$ cat src/rtl/bus_arb_pkg.sv
// Shared types and helpers for the round-robin bus arbiter.
package bus_arb_pkg;

  typedef enum logic [2:0] {
    IDLE,
    GRANT,
    ACK,
    STROBE,
    RELEASE
  } arb_state_t;

  typedef enum logic [1:0] {
    ERR_NONE,
    ERR_ADDR_TO,
    ERR_REL_TO,
    ERR_DROP
  } arb_err_t;

  localparam logic [15:0] StatMax = 16'hFFFF;

  // Saturating 16-bit increment used by the statistics counters.
  function automatic logic [15:0] sat_inc16(input logic [15:0] v);
    return (v == StatMax) ? v : v + 16'd1;
  endfunction

endpackage

$ cat src/rtl/rr_priority_pick.sv
// Combinational round-robin picker: first set request searching upward
// from ptr_i + 1 with wrap-around.
module rr_priority_pick #(
  parameter int unsigned DEVICE_MAX_NUMBER = 4
) (
  input  logic [DEVICE_MAX_NUMBER-1:0]         req_i,
  input  logic [$clog2(DEVICE_MAX_NUMBER)-1:0] ptr_i,
  output logic [DEVICE_MAX_NUMBER-1:0]         gnt_o,
  output logic [$clog2(DEVICE_MAX_NUMBER)-1:0] idx_o,
  output logic                                 any_o
);

  localparam int unsigned IdxW = $clog2(DEVICE_MAX_NUMBER);

  // Walk the ring once, starting just after the last winner.
  always_comb begin
    int unsigned        cand;
    logic [IdxW-1:0]    cidx;
    gnt_o = '0;
    idx_o = '0;
    any_o = 1'b0;
    cand  = 0;
    cidx  = '0;
    for (int unsigned i = 1; i <= DEVICE_MAX_NUMBER; i++) begin
      cand = (32'(ptr_i) + i) % DEVICE_MAX_NUMBER;
      cidx = IdxW'(cand);
      if (!any_o && req_i[cidx]) begin
        any_o       = 1'b1;
        idx_o       = cidx;
        gnt_o[cidx] = 1'b1;
      end
    end
  end

endmodule

$ cat src/rtl/bus_rr_arbiter.sv
// Round-robin bus arbiter with handshake sequencer and timeout watchdog.
// Optional statistics counters are enabled by defining ARB_STATS_EN.
module bus_rr_arbiter
  import bus_arb_pkg::*;
#(
  parameter int unsigned DEVICE_MAX_NUMBER = 4,
  parameter int unsigned CLK_MAX_TIMEOUT   = 10
) (
  input  logic                                 clk,
  input  logic                                 reset,
  input  logic [DEVICE_MAX_NUMBER-1:0]         barq_i,
  output logic [DEVICE_MAX_NUMBER-1:0]         bagd_o,
  input  logic                                 address_valid_i,
  output logic                                 target_ready_o,
  output logic                                 data_strobe_o,
  output logic [1:0]                           error_o,
`ifdef ARB_STATS_EN
  output logic [15:0]                          stat_grants_o,
  output logic [15:0]                          stat_faults_o,
`endif
  output logic [$clog2(DEVICE_MAX_NUMBER)-1:0] grant_id_o
);

  localparam int unsigned IdxW = $clog2(DEVICE_MAX_NUMBER);
  localparam int unsigned TW   = $clog2(CLK_MAX_TIMEOUT + 1);
  localparam logic [TW-1:0] TimerLast = TW'(CLK_MAX_TIMEOUT - 1);

  arb_state_t                   state_q, state_d;
  arb_err_t                     err_q, err_d;
  logic [TW-1:0]                timer_q, timer_d;
  logic [IdxW-1:0]              ptr_q, ptr_d;
  logic [IdxW-1:0]              id_q, id_d;
  logic [DEVICE_MAX_NUMBER-1:0] bagd_q, bagd_d;
  logic                         tr_q, tr_d;
  logic                         ds_q, ds_d;
  logic                         grant_issue;
  logic                         fault_set;

  logic [DEVICE_MAX_NUMBER-1:0] pick_gnt;
  logic [IdxW-1:0]              pick_idx;
  logic                         pick_any;

  rr_priority_pick #(
    .DEVICE_MAX_NUMBER(DEVICE_MAX_NUMBER)
  ) u_pick (
    .req_i(barq_i),
    .ptr_i(ptr_q),
    .gnt_o(pick_gnt),
    .idx_o(pick_idx),
    .any_o(pick_any)
  );

  // Next-state, error, pointer and timer logic.
  always_comb begin
    state_d     = state_q;
    err_d       = err_q;
    ptr_d       = ptr_q;
    id_d        = id_q;
    grant_issue = 1'b0;
    fault_set   = 1'b0;
    unique case (state_q)
      IDLE: begin
        if (pick_any) begin
          state_d     = GRANT;
          id_d        = pick_idx;
          ptr_d       = pick_idx;
          err_d       = ERR_NONE;
          grant_issue = 1'b1;
        end
      end
      GRANT: begin
        if (address_valid_i) begin
          state_d = ACK;
        end else if (!barq_i[id_q]) begin
          state_d   = IDLE;
          err_d     = ERR_DROP;
          fault_set = 1'b1;
        end else if (timer_q == TimerLast) begin
          state_d   = IDLE;
          err_d     = ERR_ADDR_TO;
          fault_set = 1'b1;
        end
      end
      ACK:    state_d = STROBE;
      STROBE: state_d = RELEASE;
      RELEASE: begin
        if (!barq_i[id_q]) begin
          state_d = IDLE;
        end else if (timer_q == TimerLast) begin
          state_d   = IDLE;
          err_d     = ERR_REL_TO;
          fault_set = 1'b1;
        end
      end
      default: state_d = IDLE;
    endcase

    // Timer restarts on any state change and only runs while waiting on the master.
    if (state_d != state_q) begin
      timer_d = '0;
    end else if ((state_q == GRANT || state_q == RELEASE) && (timer_q != '1)) begin
      timer_d = timer_q + TW'(1);
    end else begin
      timer_d = timer_q;
    end
  end

  // Moore outputs decoded from the next state so they register cleanly.
  always_comb begin
    if (state_d == IDLE) begin
      bagd_d = '0;
    end else if (state_q == IDLE) begin
      bagd_d = pick_gnt;
    end else begin
      bagd_d = bagd_q;
    end
    tr_d = (state_d == ACK);
    ds_d = (state_d == STROBE);
  end

  // State and registered outputs.
  always_ff @(posedge clk or posedge reset) begin
    if (reset) begin
      state_q <= IDLE;
      err_q   <= ERR_NONE;
      timer_q <= '0;
      ptr_q   <= IdxW'(DEVICE_MAX_NUMBER - 1);
      id_q    <= '0;
      bagd_q  <= '0;
      tr_q    <= 1'b0;
      ds_q    <= 1'b0;
    end else begin
      state_q <= state_d;
      err_q   <= err_d;
      timer_q <= timer_d;
      ptr_q   <= ptr_d;
      id_q    <= id_d;
      bagd_q  <= bagd_d;
      tr_q    <= tr_d;
      ds_q    <= ds_d;
    end
  end

  assign bagd_o         = bagd_q;
  assign target_ready_o = tr_q;
  assign data_strobe_o  = ds_q;
  assign error_o        = err_q;
  assign grant_id_o     = id_q;

`ifdef ARB_STATS_EN
  logic [15:0] grants_q, grants_d;
  logic [15:0] faults_q, faults_d;

  // Saturating grant and fault counters.
  always_comb begin
    grants_d = grant_issue ? sat_inc16(grants_q) : grants_q;
    faults_d = fault_set ? sat_inc16(faults_q) : faults_q;
  end

  // Statistics registers.
  always_ff @(posedge clk or posedge reset) begin
    if (reset) begin
      grants_q <= '0;
      faults_q <= '0;
    end else begin
      grants_q <= grants_d;
      faults_q <= faults_d;
    end
  end

  assign stat_grants_o = grants_q;
  assign stat_faults_o = faults_q;
`else
  logic unused_stats;
  assign unused_stats = grant_issue ^ fault_set;
`endif

endmodule

$ cat config.mk
export PLATFORM = asap7
export DESIGN_NAME = bus_rr_arbiter
export DESIGN_NICKNAME = d
export VERILOG_FILES = /design/src/rtl/bus_arb_pkg.sv /design/src/rtl/rr_priority_pick.sv /design/src/rtl/bus_rr_arbiter.sv
export SDC_FILE = /design/constraint.sdc
export NUM_CORES = 1
export LEC_CHECK = 0
export ABC_AREA = 1
export ABC_CLOCK_PERIOD_IN_PS = 960
export CAP_MARGIN = 5
export CORE_MARGIN = 3
export CORE_UTILIZATION = 40
export CORNER = WC
export CTS_CLUSTER_SIZE = 30
export DETAILED_ROUTE_END_ITERATION = 8
export DONT_BUFFER_PORTS = 1
export HOLD_SLACK_MARGIN = 6.0
export PLACE_DENSITY = 0.56
export SLEW_MARGIN = 25
export SYNTH_ARGS = -nofsm -noshare
export SYNTH_HDL_FRONTEND = slang
export SYNTH_SLANG_ARGS = --single-unit
$ cat constraint.sdc
# times in ps, capacitances in fF
create_clock -name clk -period 960 [get_ports clk]
set_clock_uncertainty 5 [all_clocks]
set_input_delay 96 -clock clk [delete_from_list [all_inputs] [get_ports clk]]
set_output_delay 96 -clock clk [all_outputs]
set_load 2 [all_outputs]
# Word level (Yosys, flattened, before mapping)

Cells that the tools add are included.

Flip-flop bits (word level): 19
Logic and storage cells: 104
Output and inout port bits: 10
Input bits: 7

Muxes and demuxes: 46
Add/subtract/negate cells: 5
Reductions and logical operators: 19
Bitwise operators: 3
Eq/ne operators: 14
Order comparisons: 9

Operators with widths:

| kind                                                                          | number |
|---|---|
| 4-bit two-way mux                                                             | 8 |
| 2-bit two-way mux                                                             | 10 |
| 2-bit by 3-bit less-than comparator with 1-bit output (second input constant) | 5 |
| 3-bit case mux with 5 select lines                                            | 1 |
| 1-bit two-way mux                                                             | 13 |
| 3-bit by 2-bit == test with 1-bit output (second input constant)              | 4 |
| 3-bit two-way mux                                                             | 4 |
| 4-bit bitwise OR                                                              | 3 |
| 1-bit binary-select mux with 2-bit select                                     | 5 |
| 1-bit demux with 2-bit select                                                 | 4 |
| 2-bit by 1-bit >= comparator with 1-bit output (second input constant)        | 4 |
| 1-bit logical AND                                                             | 8 |
| 2-bit != test (second input constant)                                         | 4 |
| 3-bit zero test                                                               | 2 |
| 2-bit case mux with 3 select lines                                            | 1 |
| 6-bit AND reduction                                                           | 1 |
| 2-bit by 1-bit adder with 2-bit output (second input constant)                | 2 |
| 2-bit adder (second input constant)                                           | 2 |
| 4-bit by 1-bit adder with 4-bit output (second input constant)                | 1 |
| 4-bit == test (second input constant)                                         | 1 |
| 4-bit != test (second input constant)                                         | 1 |
| 2-bit nonzero test                                                            | 2 |
| 3-bit by 1-bit == test with 1-bit output (second input constant)              | 1 |
| 3-bit == test (second input constant)                                         | 1 |
| other kinds (6)                                                               | 8 |

# Longest topological paths before layout

Gate-level depths: netlist of the first run.

Word-level depth: 17
Mapped depth: 12
Gate-level depth less buffers: 11

# Modules after synthesis

Synthesis of the first run repeated with hierarchy kept, for this count alone.

Cells, all modules: 219
Area, all modules: 26.886 sq um

Modules (own cells, without submodules):

| module           | times used | cells an instance | area each (sq um) | sequential area each (sq um) |
|---|---|---|---|---|
| bus_rr_arbiter   | 1          | 138               | 18.181            | 7.203 |
| rr_priority_pick | 1          | 81                | 8.704             | 0.000 |

# Worst setup path after synthesis of the first run

No wires, ideal clock.

Path type: flip-flop to flip-flop
Start point: register ptr_q[0]
End point: register timer_q[0]
Data required time: 916.0 ps
Library setup time: 39.0 ps
Path buffers: 0
Cell stages (with the launch flop): 11
Clock period less this slack: 510.5 ps
Path slack: 449.5 ps
Arrival: 466.5 ps
Cells stage by stage: DFFASRHQNx1 INVx2 AND2x2 OAI21x1 NAND2x2 NOR2x2 NAND2x1 OAI21x1 NAND2x2 NOR2x2 NOR3x1

Word-level cells in the longest chain between the ends: 17
Elaborated cells on any way between the ends: 27
Classes of those cells: 4 x add/sub; 1 x eq/ne; 15 x mux; 7 x reduce/logical

Ends and longest elaborated chain:

| element                                                 | RTL line               | RTL |
|---|---|---|
| start: declaration                                      | bus_rr_arbiter.sv:31   | `logic [IdxW-1:0] ptr_q, ptr_d;` |
| start signal: assignment                                | bus_rr_arbiter.sv:127  | `ptr_q <= IdxW'(DEVICE_MAX_NUMBER - 1);` |
| start signal: assignment                                | bus_rr_arbiter.sv:136  | `ptr_q <= ptr_d;` |
| 2-bit by 1-bit adder with 2-bit output                  | rr_priority_pick.sv:25 | `cand = (32'(ptr_i) + i) % DEVICE_MAX_NUMBER;` |
| 1-bit binary-select mux with 2-bit select               | rr_priority_pick.sv:27 | `if (!any_o && req_i[cidx]) begin` |
| 1-bit two-way mux (not written as such)                 | rr_priority_pick.sv:27 |  |
| 1-bit two-way mux                                       | rr_priority_pick.sv:27 |  |
| 1-bit zero test                                         | rr_priority_pick.sv:27 |  |
| 1-bit logical AND                                       | rr_priority_pick.sv:27 |  |
| 1-bit two-way mux                                       | rr_priority_pick.sv:27 |  |
| 1-bit zero test                                         | rr_priority_pick.sv:27 |  |
| [2 not listed]                                          | n/a                    |  |
| 1-bit zero test                                         | rr_priority_pick.sv:27 |  |
| 1-bit logical AND                                       | rr_priority_pick.sv:27 |  |
| 1-bit two-way mux *                                     | rr_priority_pick.sv:27 |  |
| 3-bit two-way mux *                                     | bus_rr_arbiter.sv:63   | `if (pick_any) begin` |
| 3-bit case mux with 5 select lines *                    | bus_rr_arbiter.sv:61   | `unique case (state_q)` |
| named net state_d[0]                                    | bus_rr_arbiter.sv:28   | `arb_state_t state_q, state_d;` |
| 3-bit != test *                                         | bus_rr_arbiter.sv:99   | `if (state_d != state_q) begin` |
| 4-bit two-way mux or 2-bit nonzero test (tied branches) | n/a                    |  |
| end signal: assignment                                  | bus_rr_arbiter.sv:135  | `timer_q <= timer_d;` |
| end: declaration                                        | bus_rr_arbiter.sv:30   | `logic [TW-1:0] timer_q, timer_d;` |

The timed path passes the listed nets; every way through them passes the cells marked *. The select of a mux whose other input is x is not followed.
A chain may end at the register's enable or synchronous reset.

# Final worst setup path of the first run

Start point: register ptr_q[0]
End point: register timer_q[1]

The elaborated chain is that of the path after synthesis.

==> flow_metrics.env, run 1 <==
export IMPL_fillers=290
export IMPL_p_sw_uw=88.0
export IMPL_layout_commonest_cell="INVx1"
export IMPL_internal_power_uw=71.8
export IMPL_insertion_delay_ps=69
export IMPL_arrival_ps=673
export IMPL_coreArea_um2=52.3
export IMPL_finalSetupViolations=0
export IMPL_wirelength_um=417
export IMPL_cts_resized=0
export IMPL_period_needed_ps=638
export IMPL_slew_headroom_pct=37.6
export IMPL_p_seq_share_pct=22.5
export IMPL_grt_setup_unrepaired="no"
export IMPL_synth_main_ff_cell="DFFASRHQNx1"
export IMPL_min_delay_start="address_valid_i"
export IMPL_path_max_fanout=12
export IMPL_cts_tree="built"
export IMPL_seq_area_frac_synth_pct=32.1
export IMPL_fin_util_pct=47.5
export IMPL_dieArea_um2=182
export IMPL_worstMarginPinSlew_ps=200
export IMPL_status="finished, final reports clean"
export IMPL_startpoint_type="flop"
export IMPL_cp_end_kind="flop"
export IMPL_period_share_pct=66.5
export IMPL_swShare_pct=55.0
export IMPL_ys_warn_count=1
export IMPL_drive_gt1_share_pct=13.2
export IMPL_leakage_uw=0.206
export IMPL_drt_iter0_markers=40
export IMPL_drv_slew=0
export IMPL_cts_setup_buffers=0
export IMPL_setup_tns_ps=0
export IMPL_syn_area_um2=22.4
export IMPL_cts_hold_buffers_added=0
export IMPL_nets=212
export IMPL_die_w_um=13.5
export IMPL_drc=0
export IMPL_worst_endpoint_required_ps=995
export IMPL_clockPowerShare_pct=7.5
export IMPL_avgViaCountPerCell=5.84
export IMPL_cts_buffers=3
export IMPL_grt_max_degree=20
export IMPL_die_height_um=13.5
export IMPL_hold_path_class="input port to flop"
export IMPL_critPathKind="flop to flop"
export IMPL_setup_worst_path_start="ptr_q[0]$_DFFE_PP1P_"
export IMPL_power_density_nw_per_um2=6440
export IMPL_grt_remaining_overflow=0
export IMPL_syn_to_final_growth_pct=10.9
export IMPL_first_pass_iters=4
export IMPL_multiInputGateArea_um2=13.1
export IMPL_place_hpwl_um=356
export IMPL_row_count=26
export IMPL_max_freq_ghz=1.57
export IMPL_clock_tree_buffer_depth=2
export IMPL_ir_drop_mv=1.22
export IMPL_r2r_start="ptr_q[0]$_DFFE_PP1P_"
export IMPL_start_util_pct=42.8
export IMPL_synth_cells=184
export IMPL_path_clk_slew_ps=54
export IMPL_vias=1496
export IMPL_synth_seq_cells=19
export IMPL_track_usage_pct=2.92
export IMPL_io_pins=17
export IMPL_hold_violations=0
export IMPL_grt_pass1_vias=1431
export IMPL_layout_common_cells="INVx1, OAI21x1, NAND2x1"
export IMPL_synth_distinct_cells=26
export IMPL_port_buffers=0
export IMPL_insertedDiodeCount=0
export IMPL_root_buffer="BUFx2"
export IMPL_htreeDepth=1
export IMPL_place_gp_congestion=0.529
export IMPL_grt_pass1_wl_um=691
export IMPL_cap_violations=0
export IMPL_synthArstFlopShare_pct=100
export IMPL_synth_area_per_cell_um2=0.122
export IMPL_wl_per_cell_um=1.63
export IMPL_pwr_share_comb_pct=70.0
export IMPL_clkSinkCount=19
export IMPL_seqCellArea_um2=7.20
export IMPL_antenna_left=0
synth_stat cells (3+ instances only):
cell type | n | area (um2)
INVx1 | 37 | 1.62
OAI21x1 | 25 | 2.92
NAND2x1 | 22 | 1.92
DFFASRHQNx1 | 19 | 7.20
NOR2x1 | 18 | 1.57
AND2x2 | 10 | 0.875
AOI21x1 | 9 | 1.05
AND3x1 | 7 | 0.612
AO21x1 | 6 | 0.525
NOR3x1 | 5 | 0.802
OA21x2 | 4 | 0.408
NAND3x1 | 3 | 0.481
registers in the layout, summed over array words and instances, names as in the netlist:
name            count
grant_id_o          2
ptr_q               2
data_strobe_o       1
bagd_o              4
target_ready_o      1
state_q             3
error_o             2
timer_q             4
through the flow:
step / hold slack (ps) / setup slack (ps) / area, um2 / power, uW / std cells
3_3_place_gp: 77.4 / 346 / 24.4 / 149 / 252
4_1_cts: 23.5 / 324 / 24.8 / 161 / 256
2_1_floorplan: 74.4 / 450 / 23.2 / 141 / 202
5_1_grt: 22.2 / 293 / 24.8 / 169 / 256
3_5_place_dp: 78.3 / 330 / 24.4 / 149 / 252
6_report: 24.7 / 322 / 24.8 / 160 / 256
final timing paths:
check                                                 to  slack, ps  cells after the start
worst min register to register    error_o[0]$_DFFE_PP0P_         76                      1
worst max register to register    timer_q[1]$_DFFE_PP0P_        322                     10
max in group asynchronous           ptr_q[0]$_DFFE_PP1P_        842                      2
worst max-delay path              timer_q[1]$_DFFE_PP0P_        322                     10
worst min-delay path            target_ready_o$_DFF_PP0_         25                      1
min in group asynchronous         error_o[1]$_DFFE_PP0P_         37                      2
area by class of cell:
class / count / area share, %
Multi-Input combinational cell: 123 / 52.8
Clock buffer: 4 / 1.70
Tap cell: 52 / 6.10
Tie cell: 19 / 3.35
Timing Repair Buffer: 1 / 0.293
Sequential cell: 19 / 29.0
Inverter: 38 / 6.75
critical path: stages (launching register included):
cell and delay [ps]:
DFFASRHQNx1 177, INVx2 68, AND2x2 56, OAI21x1 29
NAND2x2 46, NOR2x2 39, NAND2x1 27, OAI21x1 43
NAND2x2 52, NOR2x2 38, NOR3x1 26
kinds of logic (layout without fill, tap and decap cells):
logic type,after synthesis,count (layout),synth area share (%)
buf+inv,41,43,9.11
flops,19,19,32.1
compound gates,48,48,24.6
xor+xnor,3,3,2.21
simple gates,72,72,31.8
other cells,1,19,0.195
power by group through the flow:
stage                     registers (uW)  logic [uW]  clock network, uW
after floorplan                     32.2         108                  0
after global placement              36.4         113                  0
after detailed placement            36.6         113                  0
after CTS                           36.2         113               12.1
after global routing                36.8         120               12.5
final                               36.1         112               12.0
per-layer routing:
metal  routed length (um)  global-route usage, %  part of all wire (%)  vias to the layer above
M7                      0                      0                     0                        -
M6                      0                      0                     0                        0
M5                     15                  0.865                   3.6                        0
M4                     47                   1.64                    11                       10
M3                    182                   5.17                    44                       71
M2                    171                   6.58                    41                      818
M1                      -                      -                     -                      597
(Power assumes the default switching activity.)
==> run 2: changes to the inputs <==
Settings changed: ABC_AREA 1 to 0, ABC_CLOCK_PERIOD_IN_PS 960 to 530, PLACE_DENSITY 0.56 to 0.58.
Clock period 960 ps to 530 ps, I/O delays scaled along.
==> run 2 against run 1 <==
Compared with the run above:
- via count decreased by 8.2%
- total power up 28%
- critical path type unchanged
- final cell count decreased by 14%
- die area fell by 7.1%
- global-route usage about the same
- highest routed layer unchanged
- synthesized cell count is 17% lower
- largest cell class unchanged
- sequential share of layout area increased by 4.6 points
==> flow_metrics.env, run 2 <==
export IMPL_die_height_um=13.0
export IMPL_critPathKind="flop to flop"
export IMPL_status="finished, final reports clean"
export IMPL_cts_setup_buffers=0
export IMPL_grtUsagem2_pct=5.53
export IMPL_syn_area_um2=19.6
export IMPL_layout_common_cells="INVx1, DFFASRHQNx1, TIEHIx1"
export IMPL_wirelength_um=396
export IMPL_synthTopCellsByArea="DFFASRHQNx1, NAND2x1, AO21x1"
export IMPL_insertedDiodeCount=0
export IMPL_seq_area_frac_synth_pct=36.8
export IMPL_antenna_left=0
export IMPL_clkSinkCount=19
export IMPL_place_gp_congestion=0.516
export IMPL_max_freq_ghz=2.21
export IMPL_wl_m2_um=137
export IMPL_yosys_area_top_type="DFFASRHQNx1"
export IMPL_synth_distinct_cells=34
export IMPL_grt_pass1_vias=1296
export IMPL_die_w_um=13.0
export IMPL_crit_top_cell="OA211x2"
export IMPL_setup_worst_path_start="grant_id_o[0]$_DFFE_PP0P_"
export IMPL_r2r_cells=5
export IMPL_fillers=255
export IMPL_crit_end="bagd_o[3]$_DFFE_PP0P_"
export IMPL_crit_chain="OA211x2 > OR2x2 > OR4x1 > NAND3x1 > OA211x2"
export IMPL_crit_slowest_cell="DFFASRHQNx1"
export IMPL_avgViaCountPerCell=6.21
export IMPL_grt_util_m3_pct=6.01
export IMPL_place_hpwl_um=320
export IMPL_coreArea_um2=47.0
export IMPL_slew_headroom_pct=63.6
export IMPL_synth_area_per_cell_um2=0.129
export IMPL_m4_usage_pct=1.59
export IMPL_row_count=25
export IMPL_design_area_um2=21.4
export IMPL_first_pass_iters=4
export IMPL_synth_most_common_cell="INVx1"
export IMPL_insertion_delay_ps=68
export IMPL_grt_max_degree=18
export IMPL_synth_cells=152
export IMPL_ff2ff_setup_slack_ps=78
export IMPL_synthArstFlopShare_pct=100
export IMPL_synth_main_ff_cell="DFFASRHQNx1"
export IMPL_grt_remaining_overflow=0
export IMPL_cap_violations=0
export IMPL_cts_hold_buffers_added=8
export IMPL_grt_pass1_wl_um=623
export IMPL_arrival_ps=489
export IMPL_place_ws_ps=84.2
export IMPL_drt_iter0_markers=57
export IMPL_period_share_pct=85.2
export IMPL_cts_tree="built"
export IMPL_grt_setup_unrepaired="no"
export IMPL_r2r_start="grant_id_o[0]$_DFFE_PP0P_"
export IMPL_drc=0
export IMPL_cpPeakStageDelay_ps=133
export IMPL_cts_buffers=3
export IMPL_cp_end_kind="flop"
export IMPL_fin_util_pct=45.6
export IMPL_synth_common_cells="INVx1, DFFASRHQNx1, NAND2x1"
export IMPL_worst_endpoint_required_ps=568
export IMPL_power_uw=205
export IMPL_cts_resized=0
export IMPL_hold_violations=0
export IMPL_clock_tree_buffer_depth=2
export IMPL_track_usage_pct=2.88
export IMPL_leakage_uw=0.182
export IMPL_finalSetupViolations=0
export IMPL_path_clk_slew_ps=51
export IMPL_port_buffers=0
export IMPL_synth_top_area_share_pct=36.8
export IMPL_ir_drop_mv=1.52
export IMPL_worstMarginPinSlew_ps=117
export IMPL_rr_endpoint="bagd_o[3]$_DFFE_PP0P_"
export IMPL_hold_path_class="input port to flop"
export IMPL_setup_ws_ps=78.3
export IMPL_synth_seq_cells=19
export IMPL_busiest_layer="M3"
export IMPL_setup_tns_ps=0
export IMPL_wl_m3_um=199
export IMPL_startpoint_type="flop"
export IMPL_syn_to_final_growth_pct=9.30
export IMPL_period_needed_ps=452
export IMPL_vias=1373
export IMPL_seqCellArea_um2=7.20
export IMPL_wl_per_cell_um=1.79
export IMPL_power_density_nw_per_um2=9580
export IMPL_ys_warn_count=1
export IMPL_htreeDepth=1
export IMPL_start_util_pct=41.7
export IMPL_place_area_um2=20.5
export IMPL_path_max_fanout=5
export IMPL_layout_commonest_cell="INVx1"
export IMPL_wl_m4_um=47
export IMPL_dieArea_um2=169
export IMPL_io_pins=17
export IMPL_root_buffer="BUFx2"
export IMPL_multiInputGateArea_um2=9.67
export IMPL_nets=179
export IMPL_drive_gt1_share_pct=28.1
export IMPL_drv_slew=0
[run 2: changes by cell type in the layout (fill, tap and decap cells not counted), moves of 4 or more]
cell	delta
BUFx2	+10
NOR2x1	-16
OAI21x1	-20
INVx1	-17
OA21x2	-4
NAND2x1	-6
OA211x2	+11
AOI21x1	-6
NOR3x1	-4
AO21x1	+9
[run 2: final cells by class]
class                      count  area share, %
multi-input combinational     94           45.1
sequential                    19           33.6
tap                           50           6.81
inverter                      25           5.79
tie                           19           3.88
timing repair buffer          10           3.40
clock buffer                   4           1.36
[run 2: worst min-delay path by stage]
stage / startpoint / end / cells after the start
CTS: address_valid_i / state_q[1]$_DFF_PP0_ / 2
global placement: reset / ptr_q[1]$_DFFE_PP1P_ / 1
detailed placement: reset / ptr_q[1]$_DFFE_PP1P_ / 1
global route: address_valid_i / state_q[1]$_DFF_PP0_ / 2
finish: address_valid_i / state_q[1]$_DFF_PP0_ / 2
floorplan: address_valid_i / target_ready_o$_DFF_PP0_ / 1
[run 2: layer usage]
layer	up-vias	part of all wire, %
M7	-	0
M4	11	12
M6	0	0
M1	528	-
M5	0	2.8
M2	749	35
M3	85	50
[run 2: logic make-up after synthesis]
kind of cell | synth area share [%]
xor+xnor | 0.818
simple gates | 24.8
compound gates | 23.7
other cells | 0.223
buf+inv | 13.7
flops | 36.8
[run 2: report_power, final]
group / internal, uW / switching [uW] / total, uW
registers: 46.2 / 14.6 / 60.9
logic: 61.6 / 66.5 / 128
clock network: 5.99 / 10.2 / 16.2
[run 2: per-stage QoR]
stage               hold WS [ps]  cells
floorplan                   56.0    170
global placement            34.6    209
detailed placement          36.6    209
CTS                         8.50    221
global route                6.10    221
finish                      11.4    221
[run 2: critical path: cells and delay by family (launching register included)]
kind	cells	cell delay, ps
AO/OA/AOI/OAI	2	138
flip-flops	1	133
AND/OR/NAND/NOR	3	149
==> run 3: changes to the inputs <==
Settings changed: MAX_ROUTING_LAYER set to M5.
==> run 3 against run 2 <==
Compared with the run above:
- wire length decreased by 3.5%
- sequential power about the same
- non-clock buffer count decreased by 3
- clock power about the same
- design area decreased by 1.0%
- utilization decreased by 0.47 points
- register-to-register slack about the same
- via count decreased by 3.1%
==> flow_metrics.env, run 3 (synthesis results as in run 2) <==
export IMPL_status="finished, final reports clean"
export IMPL_cpPeakStageDelay_ps=132
export IMPL_numPlacedInstances=209
export IMPL_coreArea_um2=47.0
export IMPL_pwr_share_comb_pct=62.2
export IMPL_path_max_fanout=5
export IMPL_seqCellArea_um2=7.20
export IMPL_swShare_pct=44.3
export IMPL_worst_endpoint_required_ps=568
export IMPL_crit_slowest_cell="DFFASRHQNx1"
export IMPL_place_hpwl_um=308
export IMPL_leakage_uw=0.179
export IMPL_start_util_pct=41.7
export IMPL_avgViaCountPerCell=6.10
export IMPL_drc=0
export IMPL_clockPowerShare_pct=7.9
export IMPL_cts_tree="built"
export IMPL_multiInputGateArea_um2=9.67
export IMPL_nets=176
export IMPL_wirelength_um=382
export IMPL_setup_tns_ps=0
export IMPL_grt_pass1_wl_um=616
export IMPL_grt_setup_unrepaired="no"
export IMPL_cap_violations=0
export IMPL_internal_power_uw=113
export IMPL_period_share_pct=85.3
export IMPL_clock_tree_buffer_depth=2
export IMPL_place_gp_congestion=0.546
export IMPL_max_freq_ghz=2.21
export IMPL_row_count=25
export IMPL_period_needed_ps=452
export IMPL_hold_violations=0
export IMPL_crit_top_cell="OA211x2"
export IMPL_cts_buffers=3
export IMPL_p_sw_uw=90.3
export IMPL_htreeDepth=1
export IMPL_clkSinkCount=19
export IMPL_fillers=250
export IMPL_p_seq_share_pct=29.9
export IMPL_startpoint_type="flop"
export IMPL_layout_commonest_cell="INVx1"
export IMPL_ir_drop_mv=1.65
export IMPL_syn_to_final_growth_pct=8.18
export IMPL_die_height_um=13.0
export IMPL_finalSetupViolations=0
export IMPL_grt_max_degree=20
export IMPL_power_uw=204
export IMPL_dieArea_um2=169
export IMPL_drt_iter0_markers=69
export IMPL_arrival_ps=490
export IMPL_critPathKind="flop to flop"
export IMPL_antenna_left=0
export IMPL_cp_end_kind="flop"
export IMPL_insertedDiodeCount=0
export IMPL_first_pass_iters=3
export IMPL_hold_path_class="input port to flop"
export IMPL_layout_common_cells="INVx1, DFFASRHQNx1, TIEHIx1"
export IMPL_die_w_um=13.0
export IMPL_grt_remaining_overflow=0
export IMPL_insertion_delay_ps=67
export IMPL_port_buffers=0
export IMPL_ff2ff_setup_slack_ps=78
export IMPL_io_pins=17
export IMPL_wl_per_cell_um=1.75
export IMPL_slew_headroom_pct=58.4
export IMPL_cts_setup_buffers=0
export IMPL_root_buffer="BUFx2"
export IMPL_vias=1330
export IMPL_drv_slew=0
export IMPL_path_clk_slew_ps=50
export IMPL_drive_gt1_share_pct=26.8
export IMPL_track_usage_pct=3.67
export IMPL_fin_cells=218
export IMPL_worstMarginPinSlew_ps=133
export IMPL_grt_pass1_vias=1209
export IMPL_cts_resized=0
export IMPL_power_density_nw_per_um2=9610
export IMPL_crit_chain="OA211x2 > OR2x2 > OR4x1 > NAND3x1 > OA211x2"
run 3: worst max-delay path: cells and delay by family, from the launching register on:
kind / cells / cell delay [ps]
DFF: 1 / 132
and+or+nand+nor: 3 / 151
AOI/OAI and AO/OA: 2 / 138
run 3: through the flow:
step | utilization [%] | setup WS (ps) | instance area [um2] | hold WS (ps)
4_1_cts | 45.1 | 74.5 | 21.2 | 7.12
6_report | 45.1 | 77.7 | 21.2 | 9.37
5_1_grt | 45.1 | 66.7 | 21.2 | 7.04
3_3_place_gp | 43.7 | 83.1 | 20.5 | 57.5
2_1_floorplan | - | 78.5 | 20.4 | 56.0
3_5_place_dp | 43.7 | 82.6 | 20.5 | 57.5
run 3: power groups by stage:
stage | combinational, uW | sequential, uW | clock (uW)
2_1_floorplan | 141 | 55.9 | 0
3_3_place_gp | 127 | 61.6 | 0
3_5_place_dp | 127 | 61.7 | 0
4_1_cts | 128 | 60.8 | 16.5
5_1_grt | 134 | 62.0 | 17.4
6_report | 127 | 60.9 | 16.1
run 3: repair_timing:
action                                  CTS  global route
hold buffers                              5             0
hold endpoints to repair                 25             0
endpoints found under the setup margin    0             0
run 3: final cells by class:
class                      count  area share [%]
tie                           19            3.92
sequential                    19            34.0
multi-input combinational     94            45.6
inverter                      25            5.85
tap                           50            6.88
timing repair buffer           7            2.41
clock buffer                   4            1.38
run 3: worst paths after layout:
kind                                                 from  cells past startpoint                        to
worst max-delay path            grant_id_o[0]$_DFFE_PP0P_                      5     bagd_o[3]$_DFFE_PP0P_
worst min-delay path                      address_valid_i                      2  target_ready_o$_DFF_PP0_
max in group asynchronous                           reset                      3      ptr_q[1]$_DFFE_PP1P_
min in group asynchronous                           reset                      3     bagd_o[1]$_DFFE_PP0P_
worst max register to register  grant_id_o[0]$_DFFE_PP0P_                      5     bagd_o[3]$_DFFE_PP0P_
worst min register to register      bagd_o[2]$_DFFE_PP0P_                      1     bagd_o[2]$_DFFE_PP0P_
run 3: layer usage:
layer	share of wire [%]	wire (um)	GRT usage, %	up-vias
M1	-	-	-	522
M2	36	138	5.60	735
M3	51	196	5.90	62
M4	11	43	1.62	11
M5	1.0	4	0.509	0
M6	0	0	-	0
M7	0	0	-	-
